<file path="config.mk">
export PLATFORM = asap7
export DESIGN_NAME = eim_bus_frontend
export DESIGN_NICKNAME = d
export VERILOG_FILES = /design/src/rtl/eim_bus_frontend.sv
export SDC_FILE = /design/constraint.sdc
export NUM_CORES = 1
export LEC_CHECK = 0
export BUFFER_PORTS_ARGS = -buffer_cell BUFx3_ASAP7_75t_R
export CAP_MARGIN = 20
export CORE_ASPECT_RATIO = 0.6
export CORE_UTILIZATION = 35
export CORNER = BC
export DETAILED_ROUTE_END_ITERATION = 10
export GPL_ROUTABILITY_DRIVEN = 0
export PLACE_DENSITY = 0.53
export SYNTH_ARGS = -nofsm -noshare
export SYNTH_HDL_FRONTEND = slang
export SYNTH_SLANG_ARGS = --single-unit
export TNS_END_PERCENT = 1
</file>
<file path="constraint.sdc">
# times in ps, capacitances in fF
create_clock -name clk -period 254 [get_ports clk]
set_input_delay 50.8 -clock clk [delete_from_list [all_inputs] [get_ports clk]]
set_output_delay 50.8 -clock clk [all_outputs]
set_load 5 [all_outputs]
</file>
<file path="src/rtl/eim_bus_frontend.sv">
// eim_bus_frontend: synchronizes asynchronous EIM bus pins and turns CPU cycles into
// single-cycle write strobes and read requests, stretching reads with wait and a timeout.
module eim_bus_frontend #(
    parameter int SYNC_STAGES = 2,
    parameter int ADDR_W      = 8,
    parameter int DATA_W      = 8,
    parameter int RD_TIMEOUT  = 255
) (
    input  logic              clk,
    input  logic              rst_n,
    input  logic              eim_cs0_n,
    input  logic              eim_lba_n,
    input  logic              eim_wr_n,
    input  logic              eim_oe_n,
    input  logic [ADDR_W-1:0] da_in,
    output logic [DATA_W-1:0] da_out,
    output logic              da_oe,
    output logic              eim_wait_n,
    output logic [ADDR_W-1:0] bus_addr,
    output logic [DATA_W-1:0] wr_data,
    output logic              wr_en,
    output logic              rd_req,
    input  logic [DATA_W-1:0] rd_data,
    input  logic              rd_ack,
    output logic              err_timeout
);
    localparam int CNT_W = $clog2(RD_TIMEOUT + 1);

    typedef enum logic [2:0] {IDLE, ADDR, DATA, WR_HOLD, RD_WAIT, RD_DRIVE} state_t;

    logic [SYNC_STAGES-1:0][3:0]        strb_q, strb_d;
    logic [SYNC_STAGES-1:0][ADDR_W-1:0] da_q, da_d;
    logic [1:0]                         prev_q, prev_d;
    state_t                             state_q, state_d;
    logic [ADDR_W-1:0]                  addr_q, addr_d;
    logic [DATA_W-1:0]                  wdata_q, wdata_d, dout_q, dout_d;
    logic                               da_oe_q, da_oe_d, wr_en_q, wr_en_d, rd_req_q, rd_req_d;
    logic                               wait_n_q, wait_n_d, err_q, err_d;
    logic [CNT_W-1:0]                   cnt_q, cnt_d;
    logic [3:0]                         strb_s;
    logic [ADDR_W-1:0]                  da_s;
    logic                               cs_s, lba_s, wr_s, oe_s, lba_rise, wr_rise;

    assign strb_s   = strb_q[SYNC_STAGES-1];
    assign da_s     = da_q[SYNC_STAGES-1];
    assign cs_s     = strb_s[0];
    assign lba_s    = strb_s[1];
    assign wr_s     = strb_s[2];
    assign oe_s     = strb_s[3];
    assign lba_rise = lba_s & ~prev_q[0];
    assign wr_rise  = wr_s & ~prev_q[1];

    always_comb begin
        strb_d = {strb_q[SYNC_STAGES-2:0], {eim_oe_n, eim_wr_n, eim_lba_n, eim_cs0_n}};
        da_d   = {da_q[SYNC_STAGES-2:0], da_in};
        prev_d = {wr_s, lba_s};
    end

    always_comb begin
        state_d  = state_q;
        addr_d   = addr_q;
        wdata_d  = wdata_q;
        dout_d   = dout_q;
        da_oe_d  = da_oe_q;
        wr_en_d  = 1'b0;
        rd_req_d = 1'b0;
        wait_n_d = wait_n_q;
        err_d    = err_q;
        cnt_d    = cnt_q;
        // Deselect wins over everything and discards any half-finished cycle.
        if (state_q != IDLE && cs_s) begin
            state_d  = IDLE;
            da_oe_d  = 1'b0;
            wait_n_d = 1'b1;
            cnt_d    = '0;
        end else begin
            case (state_q)
                IDLE: if (!cs_s && !lba_s) begin
                    state_d = ADDR;
                    addr_d  = da_s;
                end
                ADDR: if (lba_rise) state_d = DATA;
                      else if (!lba_s) addr_d = da_s;
                DATA: if (!wr_s) begin
                    state_d = WR_HOLD;
                    wdata_d = da_s[DATA_W-1:0];
                end else if (!oe_s) begin
                    state_d  = RD_WAIT;
                    rd_req_d = 1'b1;
                    wait_n_d = 1'b0;
                    cnt_d    = '0;
                end
                WR_HOLD: if (wr_rise) begin
                    wr_en_d = 1'b1;
                    state_d = IDLE;
                end else if (!wr_s) wdata_d = da_s[DATA_W-1:0];
                RD_WAIT: if (rd_ack) begin
                    dout_d   = rd_data;
                    wait_n_d = 1'b1;
                    da_oe_d  = !oe_s;
                    state_d  = RD_DRIVE;
                end else if (cnt_q == CNT_W'(RD_TIMEOUT - 1)) begin
                    dout_d   = '1;
                    err_d    = 1'b1;
                    wait_n_d = 1'b1;
                    da_oe_d  = !oe_s;
                    state_d  = RD_DRIVE;
                end else cnt_d = cnt_q + CNT_W'(1);
                RD_DRIVE: if (oe_s) begin
                    state_d = IDLE;
                    da_oe_d = 1'b0;
                end
                default: state_d = IDLE;
            endcase
        end
    end

    always_ff @(posedge clk or negedge rst_n) begin
        if (!rst_n) begin
            strb_q   <= '1;
            da_q     <= '0;
            prev_q   <= '1;
            state_q  <= IDLE;
            addr_q   <= '0;
            wdata_q  <= '0;
            dout_q   <= '0;
            da_oe_q  <= 1'b0;
            wr_en_q  <= 1'b0;
            rd_req_q <= 1'b0;
            wait_n_q <= 1'b1;
            err_q    <= 1'b0;
            cnt_q    <= '0;
        end else begin
            strb_q   <= strb_d;
            da_q     <= da_d;
            prev_q   <= prev_d;
            state_q  <= state_d;
            addr_q   <= addr_d;
            wdata_q  <= wdata_d;
            dout_q   <= dout_d;
            da_oe_q  <= da_oe_d;
            wr_en_q  <= wr_en_d;
            rd_req_q <= rd_req_d;
            wait_n_q <= wait_n_d;
            err_q    <= err_d;
            cnt_q    <= cnt_d;
        end
    end

    assign da_out      = dout_q;
    assign da_oe       = da_oe_q;
    assign eim_wait_n  = wait_n_q;
    assign bus_addr    = addr_q;
    assign wr_data     = wdata_q;
    assign wr_en       = wr_en_q;
    assign rd_req      = rd_req_q;
    assign err_timeout = err_q;
endmodule

</file>
<file path="asap7_excerpts/config.mk">
# Some lines of asap7/config.mk
# A value set with ?= is a default, which the design's own settings replace.
export DONT_USE_CELLS          = *x1p*_ASAP7* *xp*_ASAP7*
export DONT_USE_CELLS          += SDF* ICG*
export PLACE_DENSITY ?= 0.60
export MIN_ROUTING_LAYER       ?= M2
export MIN_CLK_ROUTING_LAYER   ?= M4
export MAX_ROUTING_LAYER       ?= M7
</file>
<file path="asap7_excerpts/tech.lef">
# Some lines of asap7/lef/asap7_tech_1x_201209.lef
LAYER M1
  TYPE ROUTING ;
  DIRECTION VERTICAL ;
  PITCH 0.036 ;
  WIDTH 0.018 ;
END M1
LAYER M2
  TYPE ROUTING ;
  DIRECTION HORIZONTAL ;
  WIDTH 0.018 ;
  PITCH 0.045 0.036 ;
END M2
LAYER M3
  TYPE ROUTING ;
  DIRECTION VERTICAL ;
  PITCH 0.036 ;
  WIDTH 0.018 ;
END M3
LAYER M4
  TYPE ROUTING ;
  DIRECTION HORIZONTAL ;
  PITCH 0.048 ;
  WIDTH 0.024 ;
END M4
LAYER M5
  TYPE ROUTING ;
  DIRECTION VERTICAL ;
  PITCH 0.048 ;
  WIDTH 0.024 ;
END M5
LAYER M6
  TYPE ROUTING ;
  DIRECTION HORIZONTAL ;
  PITCH 0.064 ;
  WIDTH 0.032 ;
END M6
LAYER M7
  TYPE ROUTING ;
  DIRECTION VERTICAL ;
  PITCH 0.064 ;
  WIDTH 0.032 ;
  TYPE ROUTING ;
  DIRECTION VERTICAL ;
END M7
# Some lines of asap7/lef/asap7sc7p5t_28_R_1x_220121a.lef
SITE asap7sc7p5t
  CLASS CORE ;
  SIZE 0.054 BY 0.270 ;
END asap7sc7p5t
</file>
<file path="asap7_excerpts/setRC.tcl">
# Some lines of asap7/setRC.tcl
# Resistance in kohm and capacitance in fF, per um of wire. Final timing uses extracted values instead.
set_layer_rc -layer M2 -resistance 4.62311E-02 -capacitance 1.84542E-01
set_layer_rc -layer M3 -resistance 3.63251E-02 -capacitance 1.53955E-01
set_layer_rc -layer M4 -resistance 2.03083E-02 -capacitance 1.89434E-01
set_layer_rc -layer M5 -resistance 1.93005E-02 -capacitance 1.71593E-01
set_layer_rc -layer M6 -resistance 1.18619E-02 -capacitance 1.76146E-01
set_layer_rc -layer M7 -resistance 1.25311E-02 -capacitance 1.47030E-01
set_wire_rc -signal -resistance 3.23151E-02 -capacitance 1.73323E-01
set_wire_rc -clock -resistance 5.13971E-02 -capacitance 1.44549E-01
</file>
<file path="asap7_excerpts/cells.lib">
/* An excerpt, not the whole library; the values are those that the flow read. It holds, for a
   selection of cell families, the type with the most total area after synthesis of run 1. Some
   cells of the worst setup path after layout of run 1 are included. Delay tables are given for some
   arcs of that path, cut to the rows and columns near its slews and loads. All files have the units
   and conditions of the first. Everything else is left out. */
/* asap7/lib/NLDM/asap7sc7p5t_AO_RVT_FF_nldm_211120.lib.gz */
library (asap7sc7p5t_AO_RVT_FF_nldm_211120) {
  delay_model : table_lookup;
  capacitive_load_unit (1,ff);
  leakage_power_unit : "1pW";
  time_unit : "1ps";
  voltage_unit : "1V";
  nom_temperature : 0;
  nom_voltage : 0.77;
  operating_conditions (PVT_0P77V_0C) {
    process : 1;
    temperature : 0;
    voltage : 0.77;
  }
  lu_table_template (delay_template_7x7_x1) {
    variable_1 : input_net_transition;
    variable_2 : total_output_net_capacitance;
  }
  cell (AO21x2_ASAP7_75t_R) {
    area : 0.10206;
    pin (Y) {
      direction : output;
      function : "(A1 * A2) + (B)";
      max_capacitance : 92.16;
      timing () {
        related_pin : "A2";
        timing_sense : positive_unate;
        timing_type : combinational;
        cell_fall (delay_template_7x7_x1) {
          index_1 ("20, 40");
          index_2 ("1.44, 2.88, 5.76");
          values ( \
            "21.1075, 23.5467, 27.6445", \
            "25.8621, 28.4088, 32.6052" \
          );
        }
      }
    }
    pin (A1) {
      direction : input;
      capacitance : 0.619635;
      rise_capacitance : 0.619635;
      fall_capacitance : 0.612907;
    }
    pin (A2) {
      direction : input;
      capacitance : 0.635558;
      rise_capacitance : 0.635482;
      fall_capacitance : 0.635558;
    }
    pin (B) {
      direction : input;
      capacitance : 0.635811;
      rise_capacitance : 0.628616;
      fall_capacitance : 0.635811;
    }
  }
  cell (AOI22x1_ASAP7_75t_R) {
    area : 0.1458;
    leakage_power () {
      value : 122.703;
    }
    pin (Y) {
      direction : output;
      function : "(!A1 * !B1) + (!A1 * !B2) + (!A2 * !B1) + (!A2 * !B2)";
      max_capacitance : 46.08;
    }
    pin (A1) {
      direction : input;
      capacitance : 1.19891;
      rise_capacitance : 1.19891;
      fall_capacitance : 1.18192;
    }
    pin (A2) {
      direction : input;
      capacitance : 1.33496;
      rise_capacitance : 1.33496;
      fall_capacitance : 1.33453;
    }
    pin (B1) {
      direction : input;
      capacitance : 1.10319;
      rise_capacitance : 1.10246;
      fall_capacitance : 1.10319;
    }
    pin (B2) {
      direction : input;
      capacitance : 1.24856;
      rise_capacitance : 1.23395;
      fall_capacitance : 1.24856;
    }
  }
}
/* asap7/lib/NLDM/asap7sc7p5t_INVBUF_RVT_FF_nldm_220122.lib.gz */
library (asap7sc7p5t_INVBUF_RVT_FF_nldm_211120) {
  lu_table_template (delay_template_7x7_x1) {
    variable_1 : input_net_transition;
    variable_2 : total_output_net_capacitance;
  }
  cell (BUFx3_ASAP7_75t_R) {
    area : 0.08748;
    pin (Y) {
      direction : output;
      function : "A";
      max_capacitance : 92.16;
      timing () {
        related_pin : "A";
        timing_sense : positive_unate;
        timing_type : combinational;
        cell_fall (delay_template_7x7_x1) {
          index_1 ("5, 10, 20");
          index_2 ("11.52, 23.04");
          values ( \
            "21.2998, 30.376", \
            "22.91, 31.9999", \
            "26.0084, 35.091" \
          );
        }
      }
    }
    pin (A) {
      direction : input;
      capacitance : 0.693513;
      rise_capacitance : 0.693366;
      fall_capacitance : 0.693513;
    }
  }
  cell (INVx1_ASAP7_75t_R) {
    area : 0.04374;
    leakage_power () {
      value : 32.6162;
    }
    pin (Y) {
      direction : output;
      function : "!A";
      max_capacitance : 46.08;
    }
    pin (A) {
      direction : input;
      capacitance : 0.683716;
      rise_capacitance : 0.683678;
      fall_capacitance : 0.683716;
    }
  }
}
/* asap7/lib/NLDM/asap7sc7p5t_OA_RVT_FF_nldm_211120.lib.gz */
library (asap7sc7p5t_OA_RVT_FF_nldm_211120) {
  lu_table_template (delay_template_7x7_x1) {
    variable_1 : input_net_transition;
    variable_2 : total_output_net_capacitance;
  }
  cell (OA21x2_ASAP7_75t_R) {
    area : 0.10206;
    leakage_power () {
      value : 118.393;
    }
    pin (Y) {
      direction : output;
      function : "(A1 * B) + (A2 * B)";
      max_capacitance : 92.16;
    }
    pin (A1) {
      direction : input;
      capacitance : 0.618357;
      rise_capacitance : 0.61012;
      fall_capacitance : 0.618357;
    }
    pin (A2) {
      direction : input;
      capacitance : 0.64849;
      rise_capacitance : 0.64849;
      fall_capacitance : 0.648421;
    }
    pin (B) {
      direction : input;
      capacitance : 0.636321;
      rise_capacitance : 0.636321;
      fall_capacitance : 0.629252;
    }
  }
  cell (OAI21x1_ASAP7_75t_R) {
    area : 0.11664;
    pin (Y) {
      direction : output;
      function : "(!A1 * !A2) + (!B)";
      max_capacitance : 46.08;
      timing () {
        related_pin : "A2";
        timing_sense : negative_unate;
        timing_type : combinational;
        cell_rise (delay_template_7x7_x1) {
          index_1 ("5, 10");
          index_2 ("0.72, 1.44");
          values ( \
            "7.62249, 9.5004", \
            "8.79694, 10.7015" \
          );
        }
      }
    }
    pin (A1) {
      direction : input;
      capacitance : 1.23921;
      rise_capacitance : 1.23921;
      fall_capacitance : 1.22492;
    }
    pin (A2) {
      direction : input;
      capacitance : 1.07892;
      rise_capacitance : 1.07761;
      fall_capacitance : 1.07892;
    }
    pin (B) {
      direction : input;
      capacitance : 1.37889;
      rise_capacitance : 1.37827;
      fall_capacitance : 1.37889;
    }
  }
}
/* asap7/lib/NLDM/asap7sc7p5t_SIMPLE_RVT_FF_nldm_211120.lib.gz */
library (asap7sc7p5t_SIMPLE_RVT_FF_nldm_250407) {
  lu_table_template (delay_template_7x7) {
    variable_1 : input_net_transition;
    variable_2 : total_output_net_capacitance;
  }
  cell (NAND2x1_ASAP7_75t_R) {
    area : 0.08748;
    cell_leakage_power : 73.0228;
    leakage_power () {
      value : 73.0228;
    }
    pin (Y) {
      direction : output;
      function : "(!A) + (!B)";
      max_capacitance : 46.08;
    }
    pin (A) {
      direction : input;
      capacitance : 1.07898;
      rise_capacitance : 1.07898;
      fall_capacitance : 1.04531;
    }
    pin (B) {
      direction : input;
      capacitance : 1.08055;
      rise_capacitance : 1.07894;
      fall_capacitance : 1.08055;
    }
  }
  cell (OR4x2_ASAP7_75t_R) {
    area : 0.11664;
    pin (Y) {
      direction : output;
      function : "(A) + (B) + (C) + (D)";
      max_capacitance : 92.16;
      timing () {
        related_pin : "D";
        timing_sense : positive_unate;
        timing_type : combinational;
        cell_fall (delay_template_7x7) {
          index_1 ("10, 20");
          index_2 ("1.44, 2.88, 5.76");
          values ( \
            "32.4115, 35.6892, 40.9294", \
            "33.878, 37.1541, 42.398" \
          );
        }
      }
    }
    pin (A) {
      direction : input;
      capacitance : 0.656953;
      rise_capacitance : 0.656953;
      fall_capacitance : 0.655805;
    }
    pin (B) {
      direction : input;
      capacitance : 0.61397;
      rise_capacitance : 0.602273;
      fall_capacitance : 0.61397;
    }
    pin (C) {
      direction : input;
      capacitance : 0.611683;
      rise_capacitance : 0.599487;
      fall_capacitance : 0.611683;
    }
    pin (D) {
      direction : input;
      capacitance : 0.629715;
      rise_capacitance : 0.616013;
      fall_capacitance : 0.629715;
    }
  }
}
/* asap7/lib/NLDM/asap7sc7p5t_SEQ_RVT_FF_nldm_220123.lib */
library (asap7sc7p5t_SEQ_RVT_FF_nldm_220123) {
  cell (DFFASRHQNx1_ASAP7_75t_R) {
    area : 0.37908;
    leakage_power () {
      value : 190.671;
    }
    pin (QN) {
      direction : output;
      function : "IQN";
      max_capacitance : 46.08;
    }
    pin (CLK) {
      direction : input;
      capacitance : 0.503152;
      rise_capacitance : 0.503152;
      fall_capacitance : 0.502958;
    }
    pin (D) {
      direction : input;
      capacitance : 0.623429;
      rise_capacitance : 0.623429;
      fall_capacitance : 0.620511;
    }
    pin (RESETN) {
      direction : input;
      capacitance : 0.802909;
      rise_capacitance : 0.802909;
      fall_capacitance : 0.800303;
    }
    pin (SETN) {
      direction : input;
      capacitance : 1.16446;
      rise_capacitance : 1.16211;
      fall_capacitance : 1.16446;
    }
    ff (IQN,IQNN) {
      clear : "!SETN";
      clocked_on : "CLK";
      next_state : "!D";
      preset : "!RESETN";
    }
  }
}
</file>
[The excerpt's cells in the synthesized netlist of run 1]
Instances and area
  DFFASRHQNx1: count 66, total area 25.019 um^2
  INVx1: count 65, total area 2.843 um^2
  OA21x2: count 20, total area 2.041 um^2
  NAND2x1: count 22, total area 1.925 um^2
  AOI22x1: count 8, total area 1.166 um^2
  OAI21x1: count 5, total area 0.583 um^2
  OR4x2: count 1, total area 0.117 um^2
  AO21x2: count 1, total area 0.102 um^2
  BUFx3: count 1, total area 0.087 um^2
  types not in the excerpt (21): count 76, total area 7.713 um^2
  total: count 265, total area 41.597 um^2

[Worst setup path after layout of run 1, arc by arc]
Loads are pin plus wire capacitance. Wire resistance can move a delay away from a plain table lookup.
Start of the path
  path kind: reg-to-reg
  launch clock arrival: 47.2 ps
Arc by arc
  DFFASRHQNx1: arc CLK to QN, edge in and out rise to fall, wire delay to the input 0.0 ps, input slew 17.9 ps, load capacitance 4.84 fF, arc delay 56.8 ps, output arrival 104.1 ps
  OR4x1: arc D to Y, edge in and out fall to fall, wire delay to the input 0.3 ps, input slew 38.4 ps, load capacitance 1.13 fF, arc delay 31.6 ps, output arrival 136.0 ps
  OR4x2: arc D to Y, edge in and out fall to fall, wire delay to the input 0.2 ps, input slew 12.4 ps, load capacitance 5.76 fF, arc delay 41.0 ps, output arrival 177.1 ps
  AO21x2: arc A2 to Y, edge in and out fall to fall, wire delay to the input 0.4 ps, input slew 23.9 ps, load capacitance 5.15 fF, arc delay 27.5 ps, output arrival 205.1 ps
  BUFx3: arc A to Y, edge in and out fall to fall, wire delay to the input 0.4 ps, input slew 18.0 ps, load capacitance 12.78 fF, arc delay 24.7 ps, output arrival 230.2 ps
  AND3x1: arc A to Y, edge in and out fall to fall, wire delay to the input 0.5 ps, input slew 27.0 ps, load capacitance 1.19 fF, arc delay 16.7 ps, output arrival 247.4 ps
  OAI21x1: arc A2 to Y, edge in and out fall to rise, wire delay to the input 0.1 ps, input slew 8.8 ps, load capacitance 0.70 fF, arc delay 8.5 ps, output arrival 255.9 ps
End of the path
  arrival: 256.0 ps
  required time: 289.6 ps
  path slack: 33.6 ps

==> key figures, run 1 <==
Layout
  • Final cell count without fillers: ~470
  • Layout cell share with drive strength beyond 1: slightly above 30%
  • Final Cell Area: about 53 µm²
  • Fill count: 620
  • Diodes inserted: 0
  • Area Growth Syn to Fin: 27.51%
  • Nets: about 420

Power and ir drop
  • Clock power frac: 20.6%
  • Share of total power in sequential cells: between 30 and 40%
  • Switching share of total power: around 39%
  • Overall Power: about 1400 µW
  • Internal power: about 860 µW
  • Psw: between 500 and 600 µW
  • Leakage: around 0.026 µW
  • Peak supply drop: 0.005166 V
  • Combinational power share: 42.0%
  • P per Cell Area: between 20000 and 30000 mW/mm²

CTS
  • Clock Path Buffers: 2
  • TritonCTS Buffers: 9
  • Post-cts sizing count: 0
  • Worst skew pair latency: 47 ps
  • Root Buffer: BUFx4
  • Clock sink count: 66
  • # hold bufs at CTS: 12
  • CTS tree: built
  • H-tree Lvls: 3
  • Post-CTS setup buffer count: 0
  • Clock-pin slew on the worst setup and hold paths: roughly 18 ps

Yosys
  • Yosys cell types: 30
  • Mapped Avg Cell Area: approximately 0.16 µm²
  • Synth Warn #: 1
  • Post-Syn Instances: 265
  • Syn Std Cell Area: approximately 42 µm²
  • Seq/Total Area, Yosys: 60.15%
  • Synth Register Bits: 66

Die
  • FP Rows: 30
  • Die Span Y: 10.44 µm
  • # IOs: 52
  • Initial Util: 36.58%
  • Core area: between 100 and 150 µm²
  • Die W: 16.07 µm
  • Full die area: around 170 µm²

Routing
  • WL final: roughly 720 µm
  • Vias per inst: between 5 and 6
  • Post-DR wirelength/cell: 1.555 µm
  • First-pass DRT Iterations: 4
  • DRC viols: 0
  • Detailed Route Iter0 Violations: 79
  • Remaining antenna violation count after routing: 0
  • DR vias: 2705

Global route
  • Number of global-route vias before repair: roughly 2400
  • Tot GR Track Use: approximately 5.5%
  • Global route total overflow: 0
  • Largest net degree at the start of global routing: 55
  • First-pass GRT wire length: approximately 1200 µm

Timing
  • Slew HR: 52.29%
  • Finish-stage setup viols: 0
  • Period utilisation layout: ~87%
  • Max Fclk: around 4.5 GHz
  • Final hold vios: 0
  • Fin. max-slew vios: 0
  • RSZ-0062 raised after global routing: false
  • Clock skew: 3.184 ps
  • Worst-Margin Slew: 152.7 ps
  • Setup TNS: 0 ps
  • Post-route setup slack: 33.60 ps
  • Min Tclk post-route: about 220 ps

Critical path
  • Critical path class: reg2reg
  • WP data arrival: 256 ps
  • Worst-path fanout max: 9
  • Worst Setup End Kind: flop
  • Worst Setup Start Kind: flop
  • CP required: ~290 ps

Placed design
  • Port bufs: 51
  • Post-placement cell area: 50.24 µm²
  • Post-DP HPWL: 526.6 µm
  • Placed cells: ~440
  • Dpl ws: about 35 ps

Job
  • Max-capacitance violation count: 0

Min path
  • Type of the most critical hold path: in2reg

Outcome
  • Status: complete, no violations
## cell usage after synthesis
cell | number | area share [%]
AND2x2 | 6 | 1.3
AND3x1 | 10 | 2.1
AND4x1 | 5 | 1.2
AND5x1 | 3 | 0.84
AO21x1 | 6 | 1.3
AO21x2 | 1 | 0.25
AO221x1 | 1 | 0.35
AO221x2 | 2 | 0.77
AO22x2 | 1 | 0.35
AO32x1 | 2 | 0.56
AOI21x1 | 8 | 2.2
AOI22x1 | 8 | 2.8
BUFx12f | 1 | 0.63
BUFx2 | 8 | 1.4
BUFx3 | 1 | 0.21
DFFASRHQNx1 | 66 | 60
INVx1 | 65 | 6.8
NAND2x1 | 22 | 4.6
NAND3x1 | 2 | 0.77
NOR2x1 | 4 | 0.84
OA211x2 | 2 | 0.56
OA21x2 | 20 | 4.9
OAI21x1 | 5 | 1.4
OR2x2 | 3 | 0.63
OR2x4 | 1 | 0.28
OR3x1 | 7 | 1.5
OR4x1 | 2 | 0.49
OR4x2 | 1 | 0.28
TIEHIx1 | 1 | 0.11
XNOR2x2 | 1 | 0.39
## metal layers
layer  GRT usage, %  wire length (µm)  vias up  part of all wire [%]
M7                0                 0        -                     0
M6                0                 0        0                     0
M5            2.179                31        0                   4.3
M4            3.137                72       43                    10
M3            8.272               290      141                    40
M2            13.68               329     1474                    46
M1                -                 -     1047                     -
## cell type report
type / count / area (µm²) / share of cell area (%)
clock inverters: 6 / 0.7727 / 1.457
flip-flops and latches: 66 / 25.02 / 47.17
inverters: 65 / 2.843 / 5.360
clock buffers: 10 / 1.152 / 2.172
tie cells: 66 / 2.887 / 5.443
multi-input cells: 123 / 12.76 / 24.05
well taps: 60 / 1.750 / 3.299
repair buffers: 69 / 5.861 / 11.05
## logic make-up (layout without fill, tap and decap cells)
kind of cell	Yosys count	count (layout)	synth area share, %
and+or+nand+nor	66	66	14.83
buffers and inverters	75	150	9.078
xor gates and xnor gates	1	1	0.3856
DFF	66	66	60.15
AOI/OAI and AO/OA	56	56	15.46
other	1	66	0.1052
## state kept, by name, indices dropped and copies added, names as in the netlist
signal and flops:
bus_addr 8, cnt_q 8, da_d 8, da_out 8, da_s 8, wr_data 8, strb_d 4, strb_s 4
state_q 3, prev_q 2, da_oe 1, eim_wait_n 1, err_timeout 1, rd_req 1, wr_en 1
## worst paths after layout
kind / startpoint / end / slack, ps / cells after the start
max: cnt_q[3] / cnt_q[3] / 34 / 6
min: da_in[0] / da_d[8] / 12 / 2
max reg2reg: cnt_q[3] / cnt_q[3] / 34 / 6
min reg2reg: da_d[12] / da_s[4] / 29 / 1
max in group asynchronous: rst_n / da_d[12] / 162 / 2
min in group asynchronous: rst_n / da_d[8] / 16 / 1
## cells in the final DEF, fill, tap and decap left out, types with 2 or more instances in the layout
master / Yosys / final
DFFASRHQNx1: 66 / 66
TIEHIx1: 1 / 66
INVx1: 65 / 65
BUFx3: 1 / 57
NAND2x1: 22 / 22
OA21x2: 20 / 20
BUFx2: 8 / 12
AND3x1: 10 / 10
BUFx4: 0 / 9
AOI21x1: 8 / 8
AOI22x1: 8 / 8
OR3x1: 7 / 7
AND2x2: 6 / 6
AO21x1: 6 / 6
AND4x1: 5 / 5
OAI21x1: 5 / 5
NOR2x1: 4 / 4
OR2x2: 3 / 3
AND5x1: 3 / 3
INVx5: 0 / 3
OR4x1: 2 / 2
NAND3x1: 2 / 2
OA211x2: 2 / 2
AO221x2: 2 / 2
AO32x1: 2 / 2
INVx3: 0 / 2
## stage by stage
stage | hold WS [ps] | utilization (%)
detailed placement | 31.10 | 44.18
finish | 11.62 | 46.64
floorplan | 25.01 | -
global placement | 30.91 | 44.18
CTS | 10.19 | 46.64
global route | 7.312 | 46.64
## worst max-delay path: stages (launching register included)
cell and delay, ps:
DFFASRHQNx1 57, OR4x1 32, OR4x2 41, AO21x2 28
BUFx3 25, AND3x1 17, OAI21x1 8
## power groups by stage
stage	combinational [µW]	sequential, µW	clock (µW)
after floorplan	435	517	0
after global placement	587	533	0
after detailed placement	588	533	0
after CTS	594	524	296
after global routing	615	527	308
final	590	524	289
Note: power is estimated with default switching activity, not from simulation.
==> inputs of run 2 (changes only) <==
- ABC_AREA: default -> 1
==> key figures, run 2 <==
Layout
  • Layout cell share with drive strength beyond 1: around a quarter
  • Nets: ~440
  • Fill count: ~630
  • Commonest non-fill, non-tap cells in the layout: DFFASRHQNx1, TIEHIx1, INVx1, BUFx3, NOR2x1
  • Multi-input gate area: around 15 µm²
  • Final Util: ~46%
  • FF+latch area: 25.02 µm²
  • Area Growth Syn to Fin: 25.52%
  • Diodes inserted: 0

Critical path
  • Slowest cell on crit path: DFFASRHQNx1
  • Worst reg2reg setup slack: 37 ps
  • WP data arrival: 250 ps
  • Critical path class: reg2reg
  • Crit path cell chain: NAND2x2, NOR2x1, AO21x1, AOI21x1, BUFx3, OAI21x1, OAI21x1
  • Worst setup path startpoint: state_q[1]
  • Worst Setup End Kind: flop
  • Worst R2R Start: state_q[1]
  • Worst Setup Start Kind: flop
  • Critical Path Max Stage Delay: a little under 70 ps
  • Worst-path fanout max: 7
  • Reg-to-reg endpoint: cnt_q[5]
  • Most common cell on crit path: OAI21x1
  • CP required: approximately 290 ps
  • FF-to-FF path depth: 7
  • Critical Path Sink: cnt_q[5]

CTS
  • Root Buffer: BUFx4
  • Clock-pin slew on the worst setup and hold paths: roughly 17 ps
  • H-tree Lvls: 3
  • Worst skew pair latency: 48 ps
  • Clock Path Buffers: 2
  • TritonCTS Buffers: 9
  • Clock sink count: 66
  • Post-CTS setup buffer count: 0
  • Post-cts sizing count: 0
  • CTS tree: built

Routing
  • Vias per inst: around 5.7
  • DR vias: roughly 2700
  • Remaining antenna violation count after routing: 0
  • First-pass DRT Iterations: 3
  • WL final: 775 µm
  • DRC viols: 0
  • Post-DR wirelength/cell: 1.605 µm
  • Detailed Route Iter0 Violations: roughly 130

Yosys
  • Leading post-synthesis cells by cell area: DFFASRHQNx1, NOR2x1, INVx1
  • Top cell type's share of synthesized area: between 50% and 60%
  • Syn Std Cell Area: 43.99 µm²
  • Most common cell in the netlist: DFFASRHQNx1
  • Post-Syn Instances: 281
  • Yosys cell types: 30
  • Synth Warn #: 1
  • Asr flop ratio synth: 100.0%
  • Mapped Avg Cell Area: about 0.16 µm²
  • Synth Register Bits: 66
  • Seq/Total Area, Yosys: 56.88%
  • Yosys top cell by area: DFFASRHQNx1
  • Ys flop type: DFFASRHQNx1
  • Synth cell count leaders: DFFASRHQNx1, INVx1, NOR2x1, OAI21x1

Die
  • Full die area: around 180 µm²
  • Initial Util: between 30 and 40%
  • # IOs: between 50 and 60
  • Die Span Y: about 11 µm
  • Core area: approximately 120 µm²
  • FP Rows: 31
  • Die W: between 15 and 20 µm

Global route
  • Tot GR Track Use: 5.811%
  • Largest net degree at the start of global routing: 42
  • First-pass GRT wire length: approximately 1300 µm
  • Global route total overflow: 0
  • Number of global-route vias before repair: between 2000 and 3000

Timing
  • RSZ-0062 raised after global routing: false
  • WHS: between 10 and 15 ps
  • Setup TNS: 0 ps
  • Period utilisation layout: a little under nine tenths
  • Post-route setup slack: ~37 ps
  • Final hold vios: 0
  • Fin. max-slew vios: 0
  • Slew HR: a little over 60%
  • Min Tclk post-route: ~220 ps
  • Finish-stage setup viols: 0
  • Worst-Margin Slew: approximately 120 ps
  • Max Fclk: about 4.6 GHz
  • Clock skew: between 3 and 4 ps

Job
  • Max-capacitance violation count: 0

Power and ir drop
  • P per Cell Area: 27690 mW/mm²
  • Internal power: around 900 µW
  • Switching share of total power: 41.61%
  • Overall Power: roughly 1500 µW
  • Peak supply drop: ~0.0059 V
  • Combinational power share: 46.1%
  • Clock power frac: between 10% and 20%
  • Psw: roughly 640 µW
  • Leakage: roughly 0.024 µW
  • Share of total power in sequential cells: 34.8%

Placed design
  • Dpl ws: slightly above 40 ps
  • Post-DP HPWL: between 500 and 600 µm
  • Port bufs: between 50 and 60

Min path
  • Type of the most critical hold path: in2async

Outcome
  • Status: complete, no violations
-- run 2: logic make-up after synthesis --
| logic type | after synthesis | synth area share, % |
|---|---|---|
| buffers and inverters | 71 | 8.585 |
| DFF | 66 | 56.88 |
| xor gates and xnor gates | 4 | 1.458 |
| and+or+nand+nor | 80 | 18.06 |
| AOI/OAI and AO/OA | 59 | 14.92 |
| other | 1 | 0.09944 |
-- run 2: how the worst min path moves through the flow --
stage | cells past startpoint | start | to | slack, ps
global placement | 1 | da_d[11] | da_s[3] | 31
global route | 2 | eim_lba_n | strb_d[5] | 9
detailed placement | 1 | da_d[14] | da_s[6] | 31
floorplan | 0 | rst_n | eim_wait_n | 25
CTS | 1 | da_in[5] | da_d[13] | 0.02
finish | 1 | rst_n | da_out[5] | 11
-- run 2: worst max-delay path: cells and delay by family, from the launching register on --
family / cells / cell delay [ps]
compound gates: 4 / 66
buf+inv: 1 / 26
flops: 1 / 68
simple gates: 2 / 40
-- run 2: per-layer routing --
| metal | track usage [%] | routed length, µm | vias up |
|---|---|---|---|
| M3 | 8.901 | 300 | 117 |
| M4 | 3.737 | 81 | 36 |
| M1 | - | - | 1075 |
| M7 | 0 | 0 | - |
| M6 | 0 | 0 | 0 |
| M5 | 1.863 | 25 | 0 |
| M2 | 14.57 | 368 | 1518 |
-- run 2: layout make-up --
| type | count | area share, % |
|---|---|---|
| inverters | 64 | 5.440 |
| tie cells | 66 | 5.228 |
| well taps | 62 | 3.274 |
| repair buffers | 66 | 10.14 |
| multi-input cells | 143 | 27.44 |
| clock buffers | 11 | 2.403 |
| flip-flops and latches | 66 | 45.31 |
| clock inverters | 5 | 0.7658 |
-- run 2: power groups by stage --
stage                     clock network (µW)  registers, µW  logic (µW)
final                                    292            532         705
after global routing                     310            537         737
after CTS                                299            532         710
after detailed placement                   0            541         705
after global placement                     0            540         704
after floorplan                            0            529         538
-- run 2: stage by stage --
step | std cells | area [µm²]
final | 483 | 55.21
after global placement | 455 | 52.59
after CTS | 482 | 55.14
after detailed placement | 455 | 52.59
after floorplan | 346 | 46.83
after global routing | 483 | 55.21
-- run 2: timing repair --
item / CTS / global route
endpoints found under the setup margin: 0 / 0
hold buffers: 11 / 1
hold endpoints to repair: 11 / 1
==> inputs of run 3 (changes only) <==
- CORE_UTILIZATION: 35 -> 50
- PLACE_DENSITY: 0.53 -> 0.71
==> key figures, run 3 (synthesized netlist as in run 2, its figures left out) <==
Critical path
  • Worst Setup End Kind: flop
  • WP data arrival: ~270 ps
  • Critical path class: reg2reg
  • Critical Path Max Stage Delay: between 60 and 70 ps
  • Worst-path fanout max: 9
  • Worst Setup Start Kind: flop
  • Family with the most delay on the worst path: compound AO/OA/AOI/OAI gates
  • Crit path cell chain: NAND2x2, NOR2x1, AO21x1, AOI21x1, NOR2x2, INVx4, OAI21x1
  • Worst path bufs/invs: 1
  • Slowest cell on crit path: DFFASRHQNx1
  • CP required: roughly 300 ps

Placed design
  • Port bufs: 51
  • Dpl ws: about 27 ps
  • Post-placement cell area: 52.12 µm²
  • Post-DP HPWL: 552.5 µm

CTS
  • Worst skew pair latency: 48 ps
  • H-tree Lvls: 3
  • Post-cts sizing count: 0
  • Clock Path Buffers: 2
  • Clock sink count: between 60 and 70
  • Clock-pin slew on the worst setup and hold paths: 19 ps
  • Root Buffer: BUFx4
  • CTS tree: built
  • Post-CTS setup buffer count: 0
  • TritonCTS Buffers: 9

Timing
  • Slew HR: ~53%
  • Post-route setup slack: 21.98 ps
  • Setup TNS: 0 ps
  • Max Fclk: between 4 and 5 GHz
  • Clock skew: between 4 and 5 ps
  • RSZ-0062 raised after global routing: false
  • Finish-stage setup viols: 0
  • Final hold vios: 0
  • Fin. max-slew vios: 0
  • Period utilisation layout: between 90% and 100%
  • Min Tclk post-route: roughly 230 ps
  • Worst-Margin Slew: around 150 ps

Layout
  • Fill count: 430
  • Area Growth Syn to Fin: 25.16%
  • Diodes inserted: 0
  • Layout cell share with drive strength beyond 1: 26.25%
  • Commonest non-fill, non-tap cells in the layout: DFFASRHQNx1, TIEHIx1, INVx1, BUFx3, NOR2x1
  • Nets: ~440
  • Final Cell Area: around 55 µm²

Outcome
  • Status: complete, no violations

Min path
  • Type of the most critical hold path: in2reg

Die
  • Die Span Y: between 9 and 10 µm
  • # IOs: 52
  • FP Rows: 26
  • Full die area: 130.7 µm²
  • Core area: roughly 85 µm²
  • Die W: between 10 and 15 µm
  • Initial Util: a little over half

Routing
  • WL final: approximately 730 µm
  • First-pass DRT Iterations: 2
  • Remaining antenna violation count after routing: 0
  • Post-DR wirelength/cell: about 1.5 µm
  • Detailed Route Iter0 Violations: 57
  • Vias per inst: 5.930
  • DR vias: approximately 2800
  • DRC viols: 0

Global route
  • Largest net degree at the start of global routing: 55
  • Tot GR Track Use: approximately 7.2%
  • Number of global-route vias before repair: 2465
  • Global route total overflow: 0
  • First-pass GRT wire length: roughly 1200 µm

Power and ir drop
  • Peak supply drop: about 0.0073 V
  • Leakage: 0.02379 µW
  • P per Cell Area: ~27000 mW/mm²
  • Overall Power: about 1500 µW

Job
  • Max-capacitance violation count: 0
## run 3: changes by cell type in the layout (fill, tap and decap cells not counted), sizes merged
cell	before	now
BUF	77	73
CKINVDC	0	2
## run 3: worst register-to-register path: stages, from the launching register on
cell,delay [ps]
DFFASRHQNx1,69
NAND2x2,25
NOR2x1,16
AO21x1,24
AOI21x1,41
NOR2x2,29
INVx4,15
OAI21x1,9
## run 3: area by class of cell
class	instances	area (µm²)	share of cell area (%)
sequential	66	25.02	45.44
clock buffer	9	0.9185	1.668
inverter	64	3.003	5.456
multi-input combinational	143	15.15	27.52
tie	66	2.887	5.244
clock inverter	7	1.137	2.066
tap	52	1.516	2.754
timing repair buffer	64	5.424	9.852
## run 3: final timing paths
check	from	slack [ps]	endpoint	depth (start not counted)
worst max-delay path	state_q[1]	22	cnt_q[2]	7
worst min-delay path	da_in[1]	11	da_d[9]	2
worst max register to register	state_q[1]	22	cnt_q[2]	7
worst min register to register	strb_d[6]	28	strb_s[2]	1
max in group asynchronous	rst_n	156	state_q[2]	2
min in group asynchronous	rst_n	12	da_out[2]	1
## run 3: where the power goes
part           total, µW  switching, µW  internal (µW)
clock network        278            171            107
logic                697            423            274
registers            531           57.2            474
## run 3: through the flow
step / hold slack, ps / std cells / utilization (%)
final: 10.67 / 471 / 65.13
after global routing: 8.128 / 471 / 65.13
after CTS: 0.1348 / 470 / 65.04
after detailed placement: 31.05 / 443 / 61.66
after global placement: 31.01 / 443 / 61.66
after floorplan: 25.01 / 346 / -
## run 3: timing repair
item	4_1_cts	5_1_grt
setup endpoints to repair	0	0
endpoints found under the hold margin	11	1
hold buffers	11	1
## run 3: layer usage
metal	vias up	track usage (%)	part of all wire [%]	routed length, µm
M5	0	2.064	2.9	21
M7	-	0	0	0
M3	177	11.55	43	315
M6	0	0	0	0
M2	1514	18.16	42	305
M4	31	4.364	12	86
M1	1071	-	-	-
